This run uses the ASAP7 PDK with modified .lib files. The gates' delay, capacitance and power values were changed, so the results differ from those of the original ASAP7. The other PDK files (.lef, .gds, wire RC) are unchanged.

### src/rtl/mux_2level_cfg_chain_if.sv
// mux_2level_cfg_chain_if
//   Groups the configuration-chain handshake and the routed datapath of one
//   mux_2level_cfg_chain instance.
//   master : the configuration controller / routing fabric driving the mux
//   slave  : the mux itself
// Signals:
//   cfg_start  - one-cycle request to begin loading a new config
//   ccff_valid - ccff_head carries a valid bit this cycle
//   ccff_head  - serial config input
//   ccff_tail  - serial config output (MSB of the shadow chain)
//   in         - routed inputs, N_IN wide
//   out        - selected input
//   cfg_busy   - loader is shifting or checking
//   cfg_ok     - one-cycle pulse, commit accepted
//   cfg_err    - one-cycle pulse, commit rejected
//   sel_valid  - active config holds a legal selection
interface mux_2level_cfg_chain_if #(
    parameter int N_IN = 16
);
    logic            cfg_start;
    logic            ccff_valid;
    logic            ccff_head;
    logic            ccff_tail;
    logic [N_IN-1:0] in;
    logic            out;
    logic            cfg_busy;
    logic            cfg_ok;
    logic            cfg_err;
    logic            sel_valid;

    modport master (
        output cfg_start, ccff_valid, ccff_head, in,
        input  ccff_tail, out, cfg_busy, cfg_ok, cfg_err, sel_valid
    );

    modport slave (
        input  cfg_start, ccff_valid, ccff_head, in,
        output ccff_tail, out, cfg_busy, cfg_ok, cfg_err, sel_valid
    );
endinterface

### src/rtl/mux_2level_cfg_chain.sv
// mux_2level_cfg_chain
//   N_IN-input two-level routing mux with its own serial configuration chain.
//   A shadow register is loaded serially (ccff_head -> ccff_tail), checked
//   for a legal one-hot/one-hot selection in a single CHECK cycle and then
//   committed atomically to the active select bits. The routing path is
//   purely combinational from the committed configuration.
// Ports:
//   prog_clk     - configuration clock
//   prog_reset_n - asynchronous active-low reset
//   bus          - mux_2level_cfg_chain_if.slave (chain handshake + datapath);
//                  the interface N_IN must match this module's N_IN
// Parameters:
//   N_IN    - number of routed inputs (2..64)
//   L1_SIZE - inputs per first-level group (2..8)
// Build option:
//   MUX_CFG_PARITY_EN - appends an even-parity bit (shadow bit 0, shifted in
//                       last) and rejects commits whose parity is odd.
module mux_2level_cfg_chain #(
    parameter int N_IN    = 16,
    parameter int L1_SIZE = 4
) (
    input logic                   prog_clk,
    input logic                   prog_reset_n,
    mux_2level_cfg_chain_if.slave bus
);

    localparam int N_GRP    = (N_IN + L1_SIZE - 1) / L1_SIZE;
    localparam int MEM_BITS = L1_SIZE + N_GRP;
    // Number of usable inputs in the last group (equals L1_SIZE when full).
    localparam int LAST_W   = N_IN - (N_GRP - 1) * L1_SIZE;

`ifdef MUX_CFG_PARITY_EN
    localparam int CHAIN_LEN = MEM_BITS + 1;
    localparam int FLD_LSB   = 1;
`else
    localparam int CHAIN_LEN = MEM_BITS;
    localparam int FLD_LSB   = 0;
`endif

    localparam int                CNT_W    = $clog2(CHAIN_LEN + 1);
    localparam logic [CNT_W-1:0]  CNT_LAST = CNT_W'(CHAIN_LEN - 1);

    typedef enum logic [1:0] {
        S_IDLE,
        S_SHIFT,
        S_CHECK
    } state_t;

    state_t                 state_q, state_d;
    logic [CNT_W-1:0]       cnt_q, cnt_d;
    logic [CHAIN_LEN-1:0]   shadow_q;
    logic [MEM_BITS-1:0]    active_q;
    logic                   sel_valid_q;

    logic                   shift_en;
    logic                   commit;
    logic                   ok_pulse;
    logic                   err_pulse;

    // ------------------------------------------------------------------
    // Shadow legality check
    // ------------------------------------------------------------------
    logic [L1_SIZE-1:0]     sh_l1;
    logic [N_GRP-1:0]       sh_l2;
    logic                   range_ok;
    logic                   parity_ok;
    logic                   legal;

    assign sh_l1 = shadow_q[FLD_LSB +: L1_SIZE];
    assign sh_l2 = shadow_q[FLD_LSB + L1_SIZE +: N_GRP];

    // Only the last group can be partial; with both fields one-hot, an
    // out-of-range index means last group selected together with one of its
    // missing input positions.
    always_comb begin
        range_ok = 1'b1;
        for (int unsigned i = LAST_W; i < L1_SIZE; i++) begin
            if (sh_l2[N_GRP-1] && sh_l1[i]) begin
                range_ok = 1'b0;
            end
        end
    end

`ifdef MUX_CFG_PARITY_EN
    assign parity_ok = ~(^shadow_q);
`else
    assign parity_ok = 1'b1;
`endif

    assign legal = $onehot(sh_l1) && $onehot(sh_l2) && range_ok && parity_ok;

    // ------------------------------------------------------------------
    // Loader FSM
    // ------------------------------------------------------------------
    always_comb begin
        state_d   = state_q;
        cnt_d     = cnt_q;
        shift_en  = 1'b0;
        commit    = 1'b0;
        ok_pulse  = 1'b0;
        err_pulse = 1'b0;
        case (state_q)
            S_IDLE: begin
                if (bus.cfg_start) begin
                    state_d = S_SHIFT;
                    cnt_d   = '0;
                end
            end
            S_SHIFT: begin
                if (bus.ccff_valid) begin
                    shift_en = 1'b1;
                    cnt_d    = cnt_q + CNT_W'(1);
                    if (cnt_q == CNT_LAST) begin
                        state_d = S_CHECK;
                    end
                end
            end
            S_CHECK: begin
                state_d = S_IDLE;
                if (legal) begin
                    commit   = 1'b1;
                    ok_pulse = 1'b1;
                end else begin
                    err_pulse = 1'b1;
                end
            end
            default: begin
                state_d = S_IDLE;
            end
        endcase
    end

    always_ff @(posedge prog_clk or negedge prog_reset_n) begin
        if (!prog_reset_n) begin
            state_q     <= S_IDLE;
            cnt_q       <= '0;
            shadow_q    <= '0;
            active_q    <= '0;
            sel_valid_q <= 1'b0;
        end else begin
            state_q <= state_d;
            cnt_q   <= cnt_d;
            if (shift_en) begin
                shadow_q <= {shadow_q[CHAIN_LEN-2:0], bus.ccff_head};
            end
            if (commit) begin
                active_q    <= shadow_q[FLD_LSB +: MEM_BITS];
                sel_valid_q <= 1'b1;
            end
        end
    end

    // ------------------------------------------------------------------
    // Two-level routing datapath
    // ------------------------------------------------------------------
    logic [N_GRP*L1_SIZE-1:0] in_pad;
    logic [N_GRP-1:0]         grp_out;
    logic [L1_SIZE-1:0]       act_l1;
    logic [N_GRP-1:0]         act_l2;

    assign act_l1 = active_q[L1_SIZE-1:0];
    assign act_l2 = active_q[MEM_BITS-1:L1_SIZE];

    // Missing inputs of a partial last group read as 0; they can never be
    // selected by a committed config anyway.
    always_comb begin
        in_pad           = '0;
        in_pad[N_IN-1:0] = bus.in;
    end

    // Active config is always one-hot per level, so AND-OR acts as a mux.
    always_comb begin
        grp_out = '0;
        for (int unsigned g = 0; g < N_GRP; g++) begin
            grp_out[g] = |(in_pad[g*L1_SIZE +: L1_SIZE] & act_l1);
        end
    end

    assign bus.out       = sel_valid_q & (|(grp_out & act_l2));
    assign bus.ccff_tail = shadow_q[CHAIN_LEN-1];
    assign bus.cfg_busy  = (state_q != S_IDLE);
    assign bus.cfg_ok    = ok_pulse;
    assign bus.cfg_err   = err_pulse;
    assign bus.sel_valid = sel_valid_q;

endmodule

### src/flat_wrapper.sv
// flat-port wrapper written by rule: the top's interface ports become plain ports
module mux_2level_cfg_chain_flat 
#(
    parameter int N_IN    = 16,
    parameter int L1_SIZE = 4
)
  (prog_clk, prog_reset_n, bus_cfg_start, bus_ccff_valid, bus_ccff_head, bus_in, bus_ccff_tail, bus_out, bus_cfg_busy, bus_cfg_ok, bus_cfg_err, bus_sel_valid);
  mux_2level_cfg_chain_if #(.N_IN(N_IN)) bus_i ();
  input logic prog_clk;
  input logic prog_reset_n;
  input wire logic [$bits(bus_i.cfg_start)-1:0] bus_cfg_start;
  input wire logic [$bits(bus_i.ccff_valid)-1:0] bus_ccff_valid;
  input wire logic [$bits(bus_i.ccff_head)-1:0] bus_ccff_head;
  input wire logic [$bits(bus_i.in)-1:0] bus_in;
  output wire logic [$bits(bus_i.ccff_tail)-1:0] bus_ccff_tail;
  output wire logic [$bits(bus_i.out)-1:0] bus_out;
  output wire logic [$bits(bus_i.cfg_busy)-1:0] bus_cfg_busy;
  output wire logic [$bits(bus_i.cfg_ok)-1:0] bus_cfg_ok;
  output wire logic [$bits(bus_i.cfg_err)-1:0] bus_cfg_err;
  output wire logic [$bits(bus_i.sel_valid)-1:0] bus_sel_valid;
  assign bus_i.cfg_start = bus_cfg_start;
  assign bus_i.ccff_valid = bus_ccff_valid;
  assign bus_i.ccff_head = bus_ccff_head;
  assign bus_i.in = bus_in;
  assign bus_ccff_tail = bus_i.ccff_tail;
  assign bus_out = bus_i.out;
  assign bus_cfg_busy = bus_i.cfg_busy;
  assign bus_cfg_ok = bus_i.cfg_ok;
  assign bus_cfg_err = bus_i.cfg_err;
  assign bus_sel_valid = bus_i.sel_valid;
  mux_2level_cfg_chain #(.N_IN(N_IN), .L1_SIZE(L1_SIZE)) u_core (.prog_clk(prog_clk), .prog_reset_n(prog_reset_n), .bus(bus_i));
endmodule
### config.mk
export PLATFORM = asap7
export DESIGN_NAME = mux_2level_cfg_chain_flat
export DESIGN_NICKNAME = d
export VERILOG_FILES = /design/src/rtl/mux_2level_cfg_chain_if.sv /design/src/rtl/mux_2level_cfg_chain.sv /design/src/flat_wrapper.sv
export SDC_FILE = /design/constraint.sdc
export NUM_CORES = 1
export LEC_CHECK = 0
export BC_NLDM_LIB_FILES = /design/modified/asap7sc7p5t_AO_RVT_FF_nldm_211120.lib /design/modified/asap7sc7p5t_INVBUF_RVT_FF_nldm_220122.lib /design/modified/asap7sc7p5t_OA_RVT_FF_nldm_211120.lib /design/modified/asap7sc7p5t_SIMPLE_RVT_FF_nldm_211120.lib /design/modified/asap7sc7p5t_SEQ_RVT_FF_nldm_220123.lib
export BUFFER_PORTS_ARGS = -buffer_cell BUFx4_ASAP7_75t_R
export CAP_MARGIN = 20
export CORE_ASPECT_RATIO = 1.4
export CORE_MARGIN = 2.5
export CORE_UTILIZATION = 50
export CORNER = BC
export CTS_CLUSTER_SIZE = 40
export DETAILED_ROUTE_END_ITERATION = 8
export GPL_TIMING_DRIVEN = 0
export MAX_ROUTING_LAYER = M5
export PLACE_DENSITY = 0.8
export SLEW_MARGIN = 20
export SYNTH_ARGS = -nofsm -noshare
export SYNTH_HDL_FRONTEND = slang
export SYNTH_SLANG_ARGS = --single-unit
### constraint.sdc
# times in ps, capacitances in fF
create_clock -name prog_clk -period 190 [get_ports prog_clk]
set_input_delay 38 -clock prog_clk [delete_from_list [all_inputs] [get_ports prog_clk]]
set_output_delay 38 -clock prog_clk [all_outputs]
set_load 1 [all_outputs]
### asap7_excerpts/config.mk
# From asap7/config.mk (excerpt)
# The design's config.mk overrides what is set with ?=.
export DONT_USE_CELLS          = *x1p*_ASAP7* *xp*_ASAP7*
export DONT_USE_CELLS          += SDF* ICG*
export PLACE_DENSITY ?= 0.60
export MIN_ROUTING_LAYER       ?= M2
export MIN_CLK_ROUTING_LAYER   ?= M4
export MAX_ROUTING_LAYER       ?= M7
### asap7_excerpts/tech.lef
# From asap7/lef/asap7_tech_1x_201209.lef (excerpt)
LAYER M1
  TYPE ROUTING ;
  DIRECTION VERTICAL ;
  PITCH 0.036 ;
  WIDTH 0.018 ;
END M1
LAYER M2
  TYPE ROUTING ;
  DIRECTION HORIZONTAL ;
  WIDTH 0.018 ;
  PITCH 0.045 0.036 ;
END M2
LAYER M3
  TYPE ROUTING ;
  DIRECTION VERTICAL ;
  PITCH 0.036 ;
  WIDTH 0.018 ;
END M3
LAYER M4
  TYPE ROUTING ;
  DIRECTION HORIZONTAL ;
  PITCH 0.048 ;
  WIDTH 0.024 ;
END M4
LAYER M5
  TYPE ROUTING ;
  DIRECTION VERTICAL ;
  PITCH 0.048 ;
  WIDTH 0.024 ;
END M5
LAYER M6
  TYPE ROUTING ;
  DIRECTION HORIZONTAL ;
  PITCH 0.064 ;
  WIDTH 0.032 ;
END M6
LAYER M7
  TYPE ROUTING ;
  DIRECTION VERTICAL ;
  PITCH 0.064 ;
  WIDTH 0.032 ;
  TYPE ROUTING ;
  DIRECTION VERTICAL ;
END M7
# From asap7/lef/asap7sc7p5t_28_R_1x_220121a.lef (excerpt)
SITE asap7sc7p5t
  CLASS CORE ;
  SIZE 0.054 BY 0.270 ;
END asap7sc7p5t
### asap7_excerpts/setRC.tcl
# From asap7/setRC.tcl (excerpt)
# kohm/um and fF/um, for estimates until the routed wires are extracted.
set_layer_rc -layer M2 -resistance 4.62311E-02 -capacitance 1.84542E-01
set_layer_rc -layer M3 -resistance 3.63251E-02 -capacitance 1.53955E-01
set_layer_rc -layer M4 -resistance 2.03083E-02 -capacitance 1.89434E-01
set_layer_rc -layer M5 -resistance 1.93005E-02 -capacitance 1.71593E-01
set_layer_rc -layer M6 -resistance 1.18619E-02 -capacitance 1.76146E-01
set_layer_rc -layer M7 -resistance 1.25311E-02 -capacitance 1.47030E-01
set_wire_rc -signal -resistance 3.23151E-02 -capacitance 1.73323E-01
set_wire_rc -clock -resistance 5.13971E-02 -capacitance 1.44549E-01
### asap7_excerpts/modified/cells.lib
/* modified .lib: these are not the original PDK's values */
/* Excerpt of the modified library that the flow read. It holds, for a selection of cell families,
   the type with the most total area after synthesis of run 1. It also covers part of the worst
   setup path after layout of run 1. Delay tables are given for some arcs of that path, cut to the
   rows and columns near its slews and loads. Where several tables fit an arc's edges, the slowest
   sets its delay; tables that set no delay on this path are left out. Further tables are examples,
   with their first few index points only. All files have the units and conditions of the first.
   Other cells, attributes and tables are omitted. */
/* /design/modified/asap7sc7p5t_AO_RVT_FF_nldm_211120.lib (modified) */
library (asap7sc7p5t_AO_RVT_FF_nldm_211120) {
  delay_model : table_lookup;
  capacitive_load_unit (1,ff);
  leakage_power_unit : "1pW";
  time_unit : "1ps";
  voltage_unit : "1V";
  nom_voltage : 0.77;
  lu_table_template (delay_template_7x7_x1) {
    variable_1 : input_net_transition;
    variable_2 : total_output_net_capacitance;
  }
  cell (AO221x1_ASAP7_75t_R) {
    area : 0.1458;
    pin (Y) {
      direction : output;
      function : "(A1 * A2) + (B1 * B2) + (C)";
      max_capacitance : 46.08;
      timing () {
        related_pin : "C";
        timing_sense : positive_unate;
        timing_type : combinational;
        when : "(A1 * !A2 * B1 * !B2)";
        cell_fall (delay_template_7x7_x1) {
          index_1 ("10, 20, 40");
          index_2 ("0.72, 1.44");
          values ( \
            "26.5237, 29.6137", \
            "29.2393, 32.3206", \
            "33.8514, 36.9962" \
          );
        }
      }
    }
    pin (A1) {
      direction : input;
      capacitance : 0.576838;
    }
    pin (A2) {
      direction : input;
      capacitance : 0.539233;
    }
    pin (B1) {
      direction : input;
      capacitance : 0.627479;
    }
    pin (B2) {
      direction : input;
      capacitance : 0.591345;
    }
    pin (C) {
      direction : input;
      capacitance : 0.587853;
    }
  }
  cell (AO22x1_ASAP7_75t_R) {
    area : 0.13122;
    leakage_power () {
      value : 120.036;
    }
    pin (Y) {
      direction : output;
      function : "(A1 * A2) + (B1 * B2)";
      max_capacitance : 46.08;
      timing () {
        related_pin : "B1";
        timing_sense : positive_unate;
        timing_type : combinational;
        when : "(!A1 * A2 * B2)";
        cell_fall (delay_template_7x7_x1) {
          index_1 ("10, 20, 40");
          index_2 ("0.72, 1.44, 2.88");
          values ( \
            "23.164, 26.0006, 30.8051", \
            "26.9556, 29.7646, 34.5025", \
            "33.1982, 36.0998, 40.989" \
          );
        }
      }
      timing () {
        related_pin : "B2";
        timing_sense : positive_unate;
        timing_type : combinational;
        when : "(!A1 * A2 * B1)";
        cell_fall (delay_template_7x7_x1) {
          index_1 ("10, 20");
          index_2 ("0.72, 1.44");
          values ( \
            "22.2259, 25.0492", \
            "25.8817, 28.662" \
          );
        }
      }
    }
    pin (A1) {
      direction : input;
      capacitance : 0.456633;
    }
    pin (A2) {
      direction : input;
      capacitance : 0.496202;
    }
    pin (B1) {
      direction : input;
      capacitance : 0.483435;
    }
    pin (B2) {
      direction : input;
      capacitance : 0.512742;
    }
  }
}
/* /design/modified/asap7sc7p5t_INVBUF_RVT_FF_nldm_220122.lib (modified) */
library (asap7sc7p5t_INVBUF_RVT_FF_nldm_211120) {
  lu_table_template (delay_template_7x7_x1) {
    variable_1 : input_net_transition;
    variable_2 : total_output_net_capacitance;
  }
  cell (BUFx12f_ASAP7_75t_R) {
    area : 0.26244;
    leakage_power () {
      value : 490.548;
    }
    pin (Y) {
      direction : output;
      function : "A";
      max_capacitance : 368.64;
    }
    pin (A) {
      direction : input;
      capacitance : 3.5644;
    }
  }
  cell (BUFx6f_ASAP7_75t_R) {
    area : 0.1458;
    pin (Y) {
      direction : output;
      function : "A";
      max_capacitance : 184.32;
      timing () {
        related_pin : "A";
        timing_sense : positive_unate;
        timing_type : combinational;
        cell_fall (delay_template_7x7_x1) {
          index_1 ("5, 10");
          index_2 ("2.88, 5.76, 11.52");
          values ( \
            "11.6621, 13.293, 16.0337", \
            "13.3651, 14.9841, 17.745" \
          );
        }
      }
    }
    pin (A) {
      direction : input;
      capacitance : 1.82643;
    }
  }
  cell (INVx1_ASAP7_75t_R) {
    area : 0.04374;
    leakage_power () {
      value : 51.2074;
    }
    pin (Y) {
      direction : output;
      function : "!A";
      max_capacitance : 46.08;
    }
    pin (A) {
      direction : input;
      capacitance : 0.991388;
    }
  }
  cell (INVx2_ASAP7_75t_R) {
    area : 0.05832;
    pin (Y) {
      direction : output;
      function : "!A";
      max_capacitance : 92.16;
      timing () {
        related_pin : "A";
        timing_sense : negative_unate;
        timing_type : combinational;
        cell_fall (delay_template_7x7_x1) {
          index_1 ("20, 40, 80");
          index_2 ("2.88, 5.76");
          values ( \
            "12.4055, 17.8303", \
            "15.911, 23.1543", \
            "20.096, 29.7228" \
          );
        }
      }
    }
    pin (A) {
      direction : input;
      capacitance : 1.91465;
    }
  }
}
/* /design/modified/asap7sc7p5t_OA_RVT_FF_nldm_211120.lib (modified) */
library (asap7sc7p5t_OA_RVT_FF_nldm_211120) {
  lu_table_template (delay_template_7x7_x1) {
    variable_1 : input_net_transition;
    variable_2 : total_output_net_capacitance;
  }
  power_lut_template (power_template_7x7_x1) {
    variable_1 : input_transition_time;
    variable_2 : total_output_net_capacitance;
  }
  cell (OA21x2_ASAP7_75t_R) {
    area : 0.10206;
    leakage_power () {
      value : 149.175;
    }
    pin (Y) {
      direction : output;
      function : "(A1 * B) + (A2 * B)";
      max_capacitance : 92.16;
      timing () {
        related_pin : "A2";
        timing_sense : positive_unate;
        timing_type : combinational;
        cell_fall (delay_template_7x7_x1) {
          index_1 ("5, 10, 20, 40");
          index_2 ("1.44, 2.88");
          values ( \
            "14.695, 16.8569", \
            "15.9105, 18.0281", \
            "18.5204, 20.6482", \
            "22.6011, 24.8176" \
          );
        }
      }
      internal_power () {
        related_pin : "B";
        when : "(!A1 * A2)";
        rise_power (power_template_7x7_x1) {
          index_1 ("5, 10");
          index_2 ("1.44, 2.88, 5.76");
          values ( \
            "0.236577, 0.247525, 0.259725", \
            "0.230148, 0.24037, 0.253219" \
          );
        }
      }
    }
    pin (A1) {
      direction : input;
      capacitance : 0.698743;
    }
    pin (A2) {
      direction : input;
      capacitance : 0.732794;
    }
    pin (B) {
      direction : input;
      capacitance : 0.719043;
    }
  }
}
/* /design/modified/asap7sc7p5t_SIMPLE_RVT_FF_nldm_211120.lib (modified) */
library (asap7sc7p5t_SIMPLE_RVT_FF_nldm_250407) {
  lu_table_template (delay_template_7x7) {
    variable_1 : input_net_transition;
    variable_2 : total_output_net_capacitance;
  }
  power_lut_template (power_template_7x7) {
    variable_1 : input_transition_time;
    variable_2 : total_output_net_capacitance;
  }
  cell (AND2x2_ASAP7_75t_R) {
    area : 0.08748;
    cell_leakage_power : 157.19;
    leakage_power () {
      value : 157.19;
    }
    pin (Y) {
      direction : output;
      function : "(A * B)";
      max_capacitance : 92.16;
      timing () {
        related_pin : "A";
        timing_sense : positive_unate;
        timing_type : combinational;
        cell_rise (delay_template_7x7) {
          index_1 ("5, 10, 20");
          index_2 ("1.44, 2.88");
          values ( \
            "13.3404, 15.6247", \
            "14.2309, 16.513", \
            "15.82, 18.1142" \
          );
        }
      }
    }
    pin (A) {
      direction : input;
      capacitance : 0.644701;
    }
    pin (B) {
      direction : input;
      capacitance : 0.657793;
    }
  }
  cell (NAND2x1_ASAP7_75t_R) {
    area : 0.08748;
    cell_leakage_power : 87.6274;
    leakage_power () {
      value : 87.6274;
    }
    pin (Y) {
      direction : output;
      function : "(!A) + (!B)";
      max_capacitance : 46.08;
      timing () {
        related_pin : "A";
        timing_sense : negative_unate;
        timing_type : combinational;
        cell_rise (delay_template_7x7) {
          index_1 ("5, 10");
          index_2 ("0.72, 1.44");
          values ( \
            "9.69368, 12.1965", \
            "11.7425, 14.2603" \
          );
        }
      }
      internal_power () {
        related_pin : "B";
        rise_power (power_template_7x7) {
          index_1 ("5, 10, 20");
          index_2 ("0.72, 1.44");
          values ( \
            "0.31338, 0.342626", \
            "0.285821, 0.311195", \
            "0.276078, 0.291258" \
          );
        }
      }
    }
    pin (A) {
      direction : input;
      capacitance : 1.35951;
    }
    pin (B) {
      direction : input;
      capacitance : 1.36149;
    }
  }
  cell (NOR2x1_ASAP7_75t_R) {
    area : 0.08748;
    cell_leakage_power : 52.7538;
    leakage_power () {
      value : 52.7538;
    }
    pin (Y) {
      direction : output;
      function : "(!A * !B)";
      max_capacitance : 46.08;
      timing () {
        related_pin : "A";
        timing_sense : negative_unate;
        timing_type : combinational;
        cell_rise (delay_template_7x7) {
          index_1 ("5, 10, 20");
          index_2 ("0.72, 1.44");
          values ( \
            "7.48223, 9.5654", \
            "8.8262, 10.9759", \
            "10.5577, 13.1207" \
          );
        }
      }
    }
    pin (A) {
      direction : input;
      capacitance : 1.1766;
    }
    pin (B) {
      direction : input;
      capacitance : 1.19253;
    }
  }
  cell (OR3x1_ASAP7_75t_R) {
    area : 0.08748;
    cell_leakage_power : 129.596;
    leakage_power () {
      value : 129.596;
    }
    pin (Y) {
      direction : output;
      function : "(A) + (B) + (C)";
      max_capacitance : 46.08;
      timing () {
        related_pin : "A";
        timing_sense : positive_unate;
        timing_type : combinational;
        cell_rise (delay_template_7x7) {
          index_1 ("5, 10");
          index_2 ("0.72, 1.44, 2.88");
          values ( \
            "10.1852, 12.3074, 16.2851", \
            "11.62, 13.7449, 17.7303" \
          );
        }
      }
    }
    pin (A) {
      direction : input;
      capacitance : 0.719065;
    }
    pin (B) {
      direction : input;
      capacitance : 0.674506;
    }
    pin (C) {
      direction : input;
      capacitance : 0.710895;
    }
  }
  cell (TIEHIx1_ASAP7_75t_R) {
    area : 0.04374;
    cell_leakage_power : 1.34051;
    leakage_power () {
      value : 1.34051;
    }
    pin (H) {
      direction : output;
      function : "1";
    }
  }
  cell (XNOR2x1_ASAP7_75t_R) {
    area : 0.17496;
    cell_leakage_power : 256.591;
    leakage_power () {
      value : 256.591;
    }
    pin (Y) {
      direction : output;
      function : "(A * B) + (!A * !B)";
      max_capacitance : 46.08;
      timing () {
        related_pin : "A";
        timing_sense : non_unate;
        timing_type : combinational;
        cell_rise (delay_template_7x7) {
          index_1 ("5, 10");
          index_2 ("0.72, 1.44, 2.88");
          values ( \
            "8.82195, 11.1792, 15.709", \
            "10.688, 13.0009, 17.5269" \
          );
        }
      }
    }
    pin (A) {
      direction : input;
      capacitance : 2.05109;
    }
    pin (B) {
      direction : input;
      capacitance : 2.07307;
    }
  }
}
/* /design/modified/asap7sc7p5t_SEQ_RVT_FF_nldm_220123.lib (modified) */
library (asap7sc7p5t_SEQ_RVT_FF_nldm_220123) {
  lu_table_template (delay_template_7x7) {
    variable_1 : input_net_transition;
    variable_2 : total_output_net_capacitance;
  }
  power_lut_template (passive_power_template_7x1) {
    variable_1 : input_transition_time;
  }
  cell (DFFASRHQNx1_ASAP7_75t_R) {
    area : 0.37908;
    leakage_power () {
      value : 186.858;
    }
    pin (QN) {
      direction : output;
      function : "IQN";
      max_capacitance : 46.08;
      timing () {
        related_pin : "CLK";
        timing_sense : non_unate;
        timing_type : rising_edge;
        cell_rise (delay_template_7x7) {
          index_1 ("10, 20, 40, 80");
          index_2 ("1.44, 2.88");
          values ( \
            "44.9411, 51.1817", \
            "47.8388, 54.079", \
            "52.0404, 58.2823", \
            "57.551, 63.789" \
          );
        }
      }
    }
    pin (CLK) {
      direction : input;
      capacitance : 0.578625;
      internal_power () {
        when : "(!D * !RESETN * !SETN * !QN)";
        rise_power (passive_power_template_7x1) {
          index_1 ("5, 10");
          values ( \
            "0.39471, 0.388999" \
          );
        }
      }
    }
    pin (D) {
      direction : input;
      capacitance : 0.716943;
    }
    pin (RESETN) {
      direction : input;
      capacitance : 0.923345;
    }
    pin (SETN) {
      direction : input;
      capacitance : 1.33913;
    }
    ff (IQN,IQNN) {
      clear : "!SETN";
      clocked_on : "CLK";
      next_state : "!D";
      preset : "!RESETN";
    }
  }
}
# results with the modified .lib
* Word level (Yosys, flattened, before mapping) *
Index checks and enable logic that the tools add are counted.

word-level totals
  register bits = 23
  input bits = 21
  output and inout bits = 6
  logic and storage cells = 50

cells by class
  add/subtract/negate cells = 7
  equality and inequality tests = 8
  muxes and demuxes = 13
  bitwise gates (word level) = 6
  reduce and logical (&&, ||, !) cells = 11

operators by type and width
  kind                                                  count
  bitwise AND 4 bit                                     5
  OR reduction 4 bit                                    5
  adder 1 x 1 -> 2 bit                                  4
  2-to-1 mux 4 bit                                      2
  case mux 4 bit (2 select lines)                       1
  adder 3 bit                                           2
  equality test 3 x 1 -> 1 bit (second input constant)  2
  2-to-1 mux 1 bit                                      6
  2-to-1 mux 2 bit                                      3
  AND reduction 3 bit                                   2
  adder 4 x 1 -> 4 bit (second input constant)          1
  equality test 4 x 3 -> 1 bit (second input constant)  1
  != test 2 bit (second input constant)                 2
  case mux 2 bit (2 select lines)                       1
  nonzero test 2 bit                                    2
  equality test 2 x 1 -> 1 bit (second input constant)  1
  equality test 2 bit (second input constant)           1
  zero test 2 bit                                       1
  != test 2 x 1 -> 1 bit (second input constant)        1
  bitwise AND 1 bit                                     1
  logical AND 1 bit                                     1

* Longest topological paths before layout *
Gate-level depths: netlist of run 1.

  depth after elaboration = 6
  gate-level depth with buffers = 6

* Least setup slack after synthesis of run 1 *
OpenSTA, ideal clock, no wires.

  path type = register -> output
  start point = reg u_core.shadow_q[3]
  end point = out bus_cfg_ok
  arrival = 168.5 ps
  slack = -16.5 ps
  stages on the path, launching flop included = 6
  path buffers = 2
  path through = DFFASRHQNx1 XNOR2x1 NAND2x1 AND4x2 BUFx6f BUFx12f

between the ends
  word-level cells in the longest chain between the ends = 6

RTL lines
  what                                        line                         RTL
  from (decl)                                 mux_2level_cfg_chain.sv:51   logic [CHAIN_LEN-1:0] shadow_q;
  from (signal assigned)                      mux_2level_cfg_chain.sv:144  shadow_q <= {shadow_q[CHAIN_LEN-2:0], bus.ccff_head};
  adder 1 x 1 -> 2 bit (not written as such)  mux_2level_cfg_chain.sv:90   assign legal = $onehot(sh_l1) && $onehot(sh_l2) && range_ok && parity_ok;
  adder 3 bit (not written as such)           mux_2level_cfg_chain.sv:90
  equality test 3 x 1 -> 1 bit                mux_2level_cfg_chain.sv:90
  logical AND 1 bit                           mux_2level_cfg_chain.sv:90
  2-to-1 mux 1 bit                            mux_2level_cfg_chain.sv:120  if (legal) begin
  2-to-1 mux 1 bit                            mux_2level_cfg_chain.sv:102  case (state_q)
  to (decl)                                   flat_wrapper.sv:18           output wire logic [$bits(bus_i.cfg_ok)-1:0] bus_cfg_ok;

No other way between the ends.

* Final worst setup path of run 1 *
  start point = reg u_core.active_q[1]
  end point = out bus_out

between the ends
  word-level cells in the longest chain between the ends = 5
  elaborated cells between the ends (all ways) = 11

RTL lines
  what                    line                         RTL
  from (decl)             mux_2level_cfg_chain.sv:52   logic [MEM_BITS-1:0] active_q;
  from (signal assigned)  mux_2level_cfg_chain.sv:147  active_q <= shadow_q[FLD_LSB +: MEM_BITS];
  bitwise AND 4 bit       mux_2level_cfg_chain.sv:175  grp_out[g] = |(in_pad[g*L1_SIZE +: L1_SIZE] & act_l1);
  OR reduction 4 bit      mux_2level_cfg_chain.sv:175
  bitwise AND 4 bit (*)   mux_2level_cfg_chain.sv:179  assign bus.out = sel_valid_q & (|(grp_out & act_l2));
  OR reduction 4 bit (*)  mux_2level_cfg_chain.sv:179
  bitwise AND 1 bit (*)   mux_2level_cfg_chain.sv:179
  to (decl)               flat_wrapper.sv:16           output wire logic [$bits(bus_i.out)-1:0] bus_out;

Every way passes the cells marked *; elsewhere a longest branch is shown, timed or not.

* The excerpt's cells in the synthesized netlist of run 1 *
instances and area
  library cell      count  total area (um^2)
  DFFASRHQNx1       23     8.719
  OA21x2            13     1.327
  NAND2x1           14     1.225
  AO22x1            8      1.050
  INVx1             17     0.744
  AND2x2            8      0.700
  AO221x1           4      0.583
  OR3x1             4      0.350
  XNOR2x1           2      0.350
  BUFx12f           1      0.262
  NOR2x1            3      0.262
  BUFx6f            1      0.146
  TIEHIx1           1      0.044
  other types (12)  26     2.901
  total             125    18.662

* Worst setup path after layout of run 1, arc by arc *
Loads are pin plus wire capacitance. Wire resistance can move a delay away from a plain table lookup.

launch
  path type = register -> output
  launch clock arrival = 38.7 ps

arcs
  library cell  arc        edges         input wire delay (ps)  input transition (ps)  fanout  output load (fF)  cell delay (ps)
  DFFASRHQNx1   CLK -> QN  rise -> rise  0.0                    32.1                   1       2.07              53.0
  INVx2         A -> Y     rise -> fall  0.2                    24.3                   4       3.52              14.3
  AO22x1        B2 -> Y    fall -> fall  0.2                    18.4                   1       1.00              26.4
  AO221x1       C -> Y     fall -> fall  0.1                    11.4                   1       0.69              26.7
  AO22x1        B1 -> Y    fall -> fall  0.1                    10.2                   1       0.98              24.2
  OA21x2        A2 -> Y    fall -> fall  0.1                    11.3                   1       1.89              16.8
  BUFx6f        A -> Y     fall -> fall  0.2                    8.1                    1       1.21              11.8

at the end point
  arrival = 213.0 ps
  required time = 152.0 ps
  slack = -61.0 ps

# results with the modified .lib
==> results of run 1 <==
-- layer usage --
layer	track usage	part of all wire	vias up
M7	-	0	-
M2	0.0858	0.36	790
M5	0.00776	0.0092	0
M3	0.0864	0.50	71
M1	-	-	553
M6	-	0	0
M4	0.0179	0.12	8
-- registers in the layout, indices dropped and copies added, names as in the netlist --
register,count
u_core.active_q,8
u_core.shadow_q,8
u_core.cnt_q,4
u_core.state_q,2
u_core.bus.sel_valid,1
-- cell families (layout without fill, tap and decap cells) --
logic type	after synthesis	after routing
compound gates	40	40
xor+xnor	4	4
buf+inv	22	82
flops	23	23
other cells	1	23
simple gates	35	35
-- cell usage after synthesis --
cell / instances / share of area
AO221x1: 4 / 0.031
AND4x1: 1 / 0.0055
AND2x2: 8 / 0.038
NAND2x1: 14 / 0.066
XOR2x1: 2 / 0.019
AND4x2: 1 / 0.0062
OR2x6: 1 / 0.0094
DFFASRHQNx1: 23 / 0.47
OA211x2: 1 / 0.0062
NOR2x1: 3 / 0.014
BUFx6f: 1 / 0.0078
BUFx2: 2 / 0.0078
XNOR2x1: 2 / 0.019
TIEHIx1: 1 / 0.0023
OAI21x1: 2 / 0.012
OR3x1: 4 / 0.019
INVx1: 17 / 0.040
BUFx3: 1 / 0.0047
AO21x1: 5 / 0.023
AOI211x1: 1 / 0.0094
OA21x2: 13 / 0.071
AO22x1: 8 / 0.056
BUFx12f: 1 / 0.014
AND3x1: 3 / 0.014
AOI21x1: 6 / 0.038
-- worst register-to-register path: cells and delay by family (launching register included) --
family / cells / stage delay, ps
and+or+nand+nor: 3 / 68
buffers and inverters: 4 / 54
DFF: 1 / 65
xor gates and xnor gates: 1 / 28
-- timing repair --
item | CTS | global route
pin swaps | 7 | 5
hold buffers | 0 | 1
cloned | 0 | 0
gates resized for setup | 13 | 13
hold endpoints to repair | 0 | 4
setup buffers | 21 | 10
endpoints found under the setup margin | 14 | 19
-- cell type report --
class | count | area (µm²)
tap | 52 | 1.52
multi-input combinational | 79 | 8.65
fill | 171 | 8.30
timing repair buffer | 57 | 5.77
clock buffer | 4 | 0.365
buffer | 4 | 0.496
sequential | 23 | 8.72
inverter | 17 | 0.816
tie | 23 | 1.01
-- placed cells by master (no fill, tap or decap), types with 3 or more instances in the layout --
cell	netlist	layout
INVx2	0	5
NAND2x1	14	13
AND2x2	8	8
BUFx3	1	26
BUFx4	0	21
AO22x1	8	7
BUFx6f	1	8
OA21x2	13	13
DFFASRHQNx1	23	23
INVx1	17	12
AND3x1	3	3
AOI21x1	6	6
BUFx2	2	6
AO221x1	4	4
OR3x1	4	4
TIEHIx1	1	23
AO21x1	5	5
-- power by group --
group	total (mW)	leakage, nW	switching, mW	internal (mW)
clock network	0.115	0.245	0.0650	0.0505
registers	0.336	2.51	0.0706	0.266
logic	0.560	17.3	0.216	0.345
total	1.01	20.1	0.351	0.661
-- worst paths after layout --
check,from,to,slack [ps],depth (start not counted)
worst max-delay path,u_core.active_q[1],bus_out,-61,6
worst max register to register,u_core.shadow_q[0],u_core.bus.sel_valid,-37,8
min in group prog_clk,bus_ccff_head,u_core.shadow_q[0],16,2
max in group asynchronous,prog_reset_n,u_core.state_q[0],161,2
worst min-delay path,prog_reset_n,u_core.active_q[2],11,2
worst min register to register,u_core.cnt_q[1],u_core.cnt_q[1],48,1
==> summary.txt, run 1 <==
Clock tree
  – Insertion delay to the later sink of the worst-skew pair: 39 ps
  – CTS tree: done
  – TritonCTS Buffers: 3
  – CTS Buffer Depth: 2
  – H-tree levels: 1
  – CTS Root Cell: BUFx2
  – CTS clk-pin slew, worst paths: 32 ps
  – TritonCTS sink count: 23

Power and ir drop
  – Total design power: 1.01 mW
  – Static Leak: ~20 nW
  – Pwr Density: 37,000 nW/µm²
  – VDD IR-drop max: 10.8 mV

Drt
  – M2 wire length: 158 µm
  – Post-DRT Antenna Nets: 0
  – Final WL: 434 µm
  – Vias/cell: 5.49
  – Routed wl M3: 219 µm
  – Remaining DRCs: 0
  – DRT Pass-1 Iters: 4
  – Routed via count: 1,422
  – 1st-iter DRT viols: 46
  – WL M4: 51 µm
  – Routed WL per cell: 1.68 µm

Cells and area
  – Synth-to-Final Area Change: 46.5%
  – Final cell count without fillers: about 260
  – Layout cell share with drive strength beyond 1: 0.469
  – Nets: 229
  – Number of diodes: 0
  – Final Core Density: 0.767
  – Design Area, Final: 27.3 µm²

Setup path
  – Critical-path top delay cell: DFFASRHQNx1
  – CP Capture Type: output port
  – Cell family with most CP delay: compound AO/OA/AOI/OAI gates
  – Worst setup SP type: flip-flop
  – Worst Setup Path Type: flip-flop to output port
  – Worst-path cell chain: INVx2 -> AO22x1 -> AO221x1 -> AO22x1 -> OA21x2 -> BUFx6f
  – Most frequent CP cell: AO22x1
  – Crit path required time: 152 ps
  – Slowest Stage Delay on Critical Path: 53 ps
  – Worst path bufs/invs: 2
  – Crit-path max FO: 4
  – Crit path DAT: approximately 210 ps

Floorplan
  – Starting Density: 0.524
  – I/O pin count: 27
  – Die ar.: 124 µm²
  – Die height: 12.2 µm
  – Row count: 26
  – Chip width: 10.2 µm
  – Core area: 35.6 µm²

Global route
  – GR Overflow Total: 0
  – First-pass GRT wire length: 652 µm
  – Gr usage total: 0.0534
  – Largest net degree at the start of global routing: 24
  – Vias in the first global route: 1,361

Timing
  – Worst Tran Pin Value: 52.3 ps
  – Skew final: approximately 4.0 ps
  – Fin crit share: 1.32
  – Total negative slack: -468 ps
  – Worst hold margin: 11.4 ps
  – Final setup margin: -61.0 ps
  – Slew Limit Fails: 0
  – Final number of setup-violating endpoints: 12
  – Min Tclk post-route: 251 ps
  – Slew margin rel.: 0.837
  – Fmax: 3980 MHz
  – Hold Fails Final Rpt: 0
  – RSZ-0062 raised after global routing: true

Yosys
  – Gate count of the mapped netlist: about 130
  – Xor and xnor area share after synthesis: 0.0375
  – Ys Warns: 1
  – Seq/Total Area, Yosys: 0.467
  – Yosys reg bits: 23
  – Number of library cell types mapped by synthesis: 25
  – Mean Syn Cell Area: 0.149 µm²
  – Adder-Cell Fraction of Synth Area: 0
  – Simple-gate share of the synthesized area: 0.171
  – Mapped cell area: 18.7 µm²
  – Combinational family with the most area after synthesis: compound AO/OA/AOI/OAI gates
  – Compound-cell area share of the yosys netlist: 0.248

Worst hold path
  – Hold crit path type: input port to asynchronous set/reset pin

Placement
  – HPWL Detailed: about 300 µm
  – Placed Cells: 225
  – Routability Congestion: 0.532
  – Setup WS pre-CTS: -43.7 ps
  – Port Buffers: 26
  – Post-DP Area: between 20 and 25 µm²

Job
  – Max Cap Viol: 0

Run status
  – Status: complete, but fails checks
  – Violated checks: negative setup slack
Note: power is estimated with default switching activity, not from simulation.
==> inputs of run 2 (changes only) <==
- CORE_UTILIZATION: 50 -> 55
- clock period: 190 -> 260 ps (I/O delays scaled with it)
# results with the modified .lib
==> run 2 against run 1 <==
Effect of this change:
- the run still ends with negative setup slack unresolved
- utilization rose by 4.6 points
- sequential power shrank 26%
- global-route usage decreased by 0.17 points
- wire length down 12%
- critical endpoint unchanged
- largest power group unchanged
- highest routed layer unchanged
==> summary.txt, run 2 (synthesized netlist as in run 1, its figures left out) <==
Run status
  – Status: complete, but fails checks
  – Violated checks: negative setup slack

Clock tree
  – CTS Root Cell: BUFx2
  – TritonCTS sink count: 23
  – Cts hold-fix bufs: 0
  – CTS Buffer Depth: 2
  – CTS tree: done
  – TritonCTS Buffers: 3
  – Insertion delay to the later sink of the worst-skew pair: 40 ps
  – CTS clk-pin slew, worst paths: approximately 34 ps
  – H-tree levels: 1

Drt
  – Remaining DRCs: 0
  – Final WL: 384 µm
  – Vias/cell: 5.58
  – DRT Pass-1 Iters: 3
  – Routed WL per cell: 1.57 µm
  – 1st-iter DRT viols: 34
  – Post-DRT Antenna Nets: 0
  – Routed via count: 1,362

Floorplan
  – Starting Density: 0.593
  – Chip width: 9.92 µm
  – Die ar.: 118 µm²
  – I/O pin count: 27
  – Row count: 24
  – Core area: 31.5 µm²
  – Die height: 11.9 µm

Timing
  – Worst hold margin: ~11 ps
  – Hold Fails Final Rpt: 0
  – Fmax: 3820 MHz
  – Final setup margin: -1.90 ps
  – Min Tclk post-route: roughly 260 ps
  – RSZ-0062 raised after global routing: true
  – Worst Tran Pin Value: between 50 and 60 ps
  – Slew margin rel.: 0.838
  – Final number of setup-violating endpoints: 1
  – Skew final: 4.99 ps
  – Fin crit share: 1.01
  – Slew Limit Fails: 0

Setup path
  – R2R setup slack: 32 ps
  – CP Capture Type: output port
  – Crit-path max FO: 4
  – Crit path DAT: between 200 and 250 ps
  – Worst setup SP type: flip-flop
  – Worst Setup Path Type: flip-flop to output port
  – Crit path required time: 208 ps

Power and ir drop
  – Static Leak: 18.0 nW
  – VDD IR-drop max: 8.47 mV
  – Pwr Density: 27,400 nW/µm²

Cells and area
  – Synth-to-Final Area Change: 37.2%
  – Regs by FF count: u_core.active_q (8), u_core.shadow_q (8), u_core.cnt_q (4)
  – Fill cell count: 156
  – Layout cell share with drive strength beyond 1: 0.429
  – Number of diodes: 0
  – Final Core Density: 0.813
  – Design Area, Final: roughly 26 µm²
  – Leading cell type in the layout, fill and taps excluded: BUFx4
  – Nets: 218
  – Commonest cells after routing, fill and taps aside: BUFx4, DFFASRHQNx1, TIEHIx1, BUFx3, NAND2x1
  – Final cell count without fillers: 244

Global route
  – GR Overflow Total: 0
  – Gr usage total: 0.0517
  – Vias in the first global route: approximately 1,300
  – Largest net degree at the start of global routing: 24
  – First-pass GRT wire length: 599 µm

Placement
  – Routability Congestion: 0.537
  – Post-DP Area: 23.7 µm²
  – HPWL Detailed: 295 µm
  – Port Buffers: 26
  – Placed Cells: 221

Job
  – Max Cap Viol: 0

Worst hold path
  – Hold crit path type: input port to asynchronous set/reset pin
## run 2: cell types whose count changed in the layout (fill, tap and decap cells not counted), moves of 2 or more
cell / change
BUFx6f: -6
BUFx4f: -2
BUFx4: +4
BUFx3: -4
## run 2: path summary, 6_finish.rpt
kind / from / to / depth (start not counted)
max: u_core.active_q[0] / bus_out / 6
min: prog_reset_n / u_core.cnt_q[1] / 1
max reg2reg: u_core.shadow_q[0] / u_core.active_q[6] / 7
min reg2reg: u_core.cnt_q[1] / u_core.cnt_q[1] / 1
max in group asynchronous: prog_reset_n / u_core.active_q[6] / 1
min in group prog_clk: bus_ccff_head / u_core.shadow_q[0] / 2
## run 2: cell type report
type                            instances  area [µm²]  area share
Tie cell                               23        1.01      0.0393
Sequential cell                        23        8.72       0.341
Inverter                               17       0.802      0.0313
Timing Repair Buffer                   47        4.53       0.177
Buffer                                  3       0.233     0.00911
Tap cell                               48        1.40      0.0547
Multi-Input combinational cell         79        8.54       0.334
Clock buffer                            4       0.365      0.0142
## run 2: critical path: stages, from the launching register on
cell	delay (ps)
DFFASRHQNx1	53
INVx2	14
AO22x2	25
AO221x1	26
AO22x1	23
OA21x2	17
BUFx6f	12
## run 2: per-layer routing
layer	part of all wire	routed length [µm]	up-vias	global-route usage
M1	-	-	532	-
M2	0.39	149	749	0.0862
M3	0.47	182	69	0.0786
M4	0.10	39	12	0.0146
M5	0.031	12	0	0.0133
M6	0	0	0	-
M7	0	0	-	-
## run 2: power breakdown
part	total [mW]	internal [mW]	switching, mW
logic	0.371	0.227	0.144
registers	0.248	0.194	0.0533
clock network	0.0832	0.0369	0.0463
## run 2: timing repair
| action | in CTS | in global routing |
|---|---|---|
| endpoints found under the setup margin | 2 | 2 |
| setup buffers | 20 | 1 |
| pin swaps | 12 | 0 |
| resized for setup | 8 | 0 |
## run 2: through the flow
step,setup TNS [ps],setup WS [ps],power [mW]
floorplan,0,39.5,0.491
global placement,0,14.3,0.532
detailed placement,0,14.0,0.538
CTS,-0.814,-0.814,0.695
global route,-8.51,-8.51,0.722
finish,-1.90,-1.90,0.702
==> inputs of run 3 (changes only) <==
- CORE_UTILIZATION: 55 -> 40
- PLACE_DENSITY: 0.8 -> not set
- SKIP_CTS_REPAIR_TIMING: not set -> 1
- SKIP_LAST_GASP: not set -> 1
# results with the modified .lib
==> run 3 against run 2 <==
Effect of this change:
- maximum frequency shrank 3.4%
- setup slack got worse by 9.3 ps
- cell count grew 3.7%
- sequential power increased by 2%
- largest power group unchanged
- clock skew decreased by 1.1 ps
- hold slack improved by 4.4 ps
- die area is 19% higher
- sequential share of layout area decreased by 0.44 points
- critical endpoint is now bus_cfg_ok
- the run still ends with negative setup slack unresolved
- via count down 3.7%
- clock power decreased by 16%
- wire length down 2.9%
==> summary.txt, run 3 (synthesized netlist as in run 1, its figures left out) <==
Run status
  – Status: complete, but fails checks
  – Violated checks: negative setup slack

Timing
  – Fmax: 3690 MHz
  – Worst Tran Pin Value: 50.4 ps
  – Total negative slack: -14.8 ps
  – RSZ-0062 raised after global routing: true
  – Skew final: 3.87 ps
  – Slew margin rel.: 0.842
  – Final setup margin: -11.2 ps
  – Worst hold margin: 15.1 ps
  – Hold Fails Final Rpt: 0
  – Final number of setup-violating endpoints: 3
  – Min Tclk post-route: 271 ps
  – Fin crit share: 1.04
  – Slew Limit Fails: 0

Drt
  – Final WL: 373 µm
  – DRT Pass-1 Iters: 2
  – WL M4: ~32 µm
  – Routed wl M3: 173 µm
  – Remaining DRCs: 0
  – Routed WL per cell: 1.47 µm
  – Routed via count: 1,312
  – M2 wire length: 158 µm
  – Vias/cell: 5.19
  – 1st-iter DRT viols: 6
  – Post-DRT Antenna Nets: 0

Floorplan
  – Core area: between 40 and 50 µm²
  – Row count: 29
  – Chip width: 10.8 µm
  – Die ar.: 141 µm²
  – Starting Density: 0.416
  – Die height: ~13 µm
  – I/O pin count: 27

Setup path
  – Crit path DAT: about 220 ps
  – Worst r2r src: u_core.shadow_q[1]
  – Worst r2r path cells: 6
  – Slowest Stage Delay on Critical Path: 68 ps
  – CP Capture Type: output port
  – Worst setup SP type: flip-flop
  – Crit Reg-Reg Endpoint: u_core.bus.sel_valid
  – Cell family with most CP delay: flip-flops
  – Worst Setup Path Type: flip-flop to output port
  – Critical-path top delay cell: DFFASRHQNx1
  – Worst-path cell chain: XNOR2x1 -> NAND2x1 -> AND4x2 -> BUFx12f -> BUFx6f
  – Crit-path max FO: 5
  – Crit path required time: around 210 ps
  – Worst path bufs/invs: 2
  – R2R setup slack: 42 ps

Global route
  – GR Overflow Total: 0
  – First-pass GRT wire length: 568 µm
  – Vias in the first global route: roughly 1,200
  – Largest net degree at the start of global routing: 24
  – Gr usage total: 0.0413

Cells and area
  – Synth-to-Final Area Change: 39.0%
  – Commonest cells after routing, fill and taps aside: BUFx4, DFFASRHQNx1, TIEHIx1, BUFx3, NAND2x1
  – Regs by FF count: u_core.active_q (8), u_core.shadow_q (8), u_core.cnt_q (4)
  – Final Core Density: 0.579
  – Nets: 217
  – Fill cell count: 243
  – Reg area: 8.72 µm²
  – Area of the multi-input gates: 8.51 µm²
  – Layout cell share with drive strength beyond 1: 0.415
  – Number of diodes: 0

Clock tree
  – CTS Root Cell: BUFx2
  – CTS Buffer Depth: 2
  – TritonCTS sink count: 23
  – TritonCTS Buffers: 3
  – Insertion delay to the later sink of the worst-skew pair: 38 ps
  – CTS tree: done
  – H-tree levels: 1
  – CTS clk-pin slew, worst paths: 31 ps

Power and ir drop
  – VDD IR-drop max: 9.37 mV
  – Static Leak: 18.1 nW
  – Total design power: a little under 0.7 mW
  – Pwr Density: 26,400 nW/µm²

Placement
  – HPWL Detailed: 293 µm
  – Routability Congestion: about 0.5
  – Port Buffers: 26

Worst hold path
  – Hold crit path type: input port to asynchronous set/reset pin

Job
  – Max Cap Viol: 0
## run 3: layout make-up
type,count,share of cell area
sequential,23,0.336
multi-input combinational,79,0.328
tie,23,0.0388
tap,58,0.0652
clock buffer,4,0.0112
inverter,17,0.0309
buffer,4,0.0191
timing repair buffer,45,0.170
## run 3: worst reg2reg max path, stage delays in order, from the launching register on
cell	delay, ps
DFFASRHQNx1	68
XNOR2x1	29
NAND2x1	21
AND4x2	36
BUFx12f	18
BUFx3	16
OR2x6	19
## run 3: worst max path at each step
| stage | from | to | cells past startpoint |
|---|---|---|---|
| after floorplan | u_core.shadow_q[3] | bus_cfg_ok | 5 |
| after global placement | u_core.shadow_q[1] | bus_cfg_ok | 6 |
| after detailed placement | u_core.shadow_q[2] | bus_cfg_ok | 6 |
| after CTS | u_core.shadow_q[2] | bus_cfg_ok | 6 |
| after global routing | u_core.shadow_q[1] | bus_cfg_ok | 5 |
| final | u_core.shadow_q[1] | bus_cfg_ok | 5 |
## run 3: per-stage QoR
stage | std cells | cell area (µm²) | worst slack [ps]
detailed placement | 231 | 24.0 | 14.1
CTS | 235 | 24.3 | -32.6
global placement | 231 | 24.0 | 13.5
finish | 253 | 25.9 | -11.2
floorplan | 147 | 19.6 | 39.5
global route | 253 | 25.9 | -16.6
## run 3: metal layers
layer | track usage | share of wire | up-vias
M5 | 0.0100 | 0.024 | 0
M3 | 0.0604 | 0.46 | 42
M1 | - | - | 529
M4 | 0.0152 | 0.086 | 9
M2 | 0.0693 | 0.42 | 732
M6 | - | 0 | 0
M7 | - | 0 | -
## run 3: power by group
| part | total [mW] | internal, mW | leakage, nW | switching, mW |
|---|---|---|---|---|
| Clock | 0.0701 | 0.0261 | 0.164 | 0.0440 |
| Sequential | 0.252 | 0.194 | 2.51 | 0.0577 |
| Combinational | 0.363 | 0.227 | 15.4 | 0.137 |
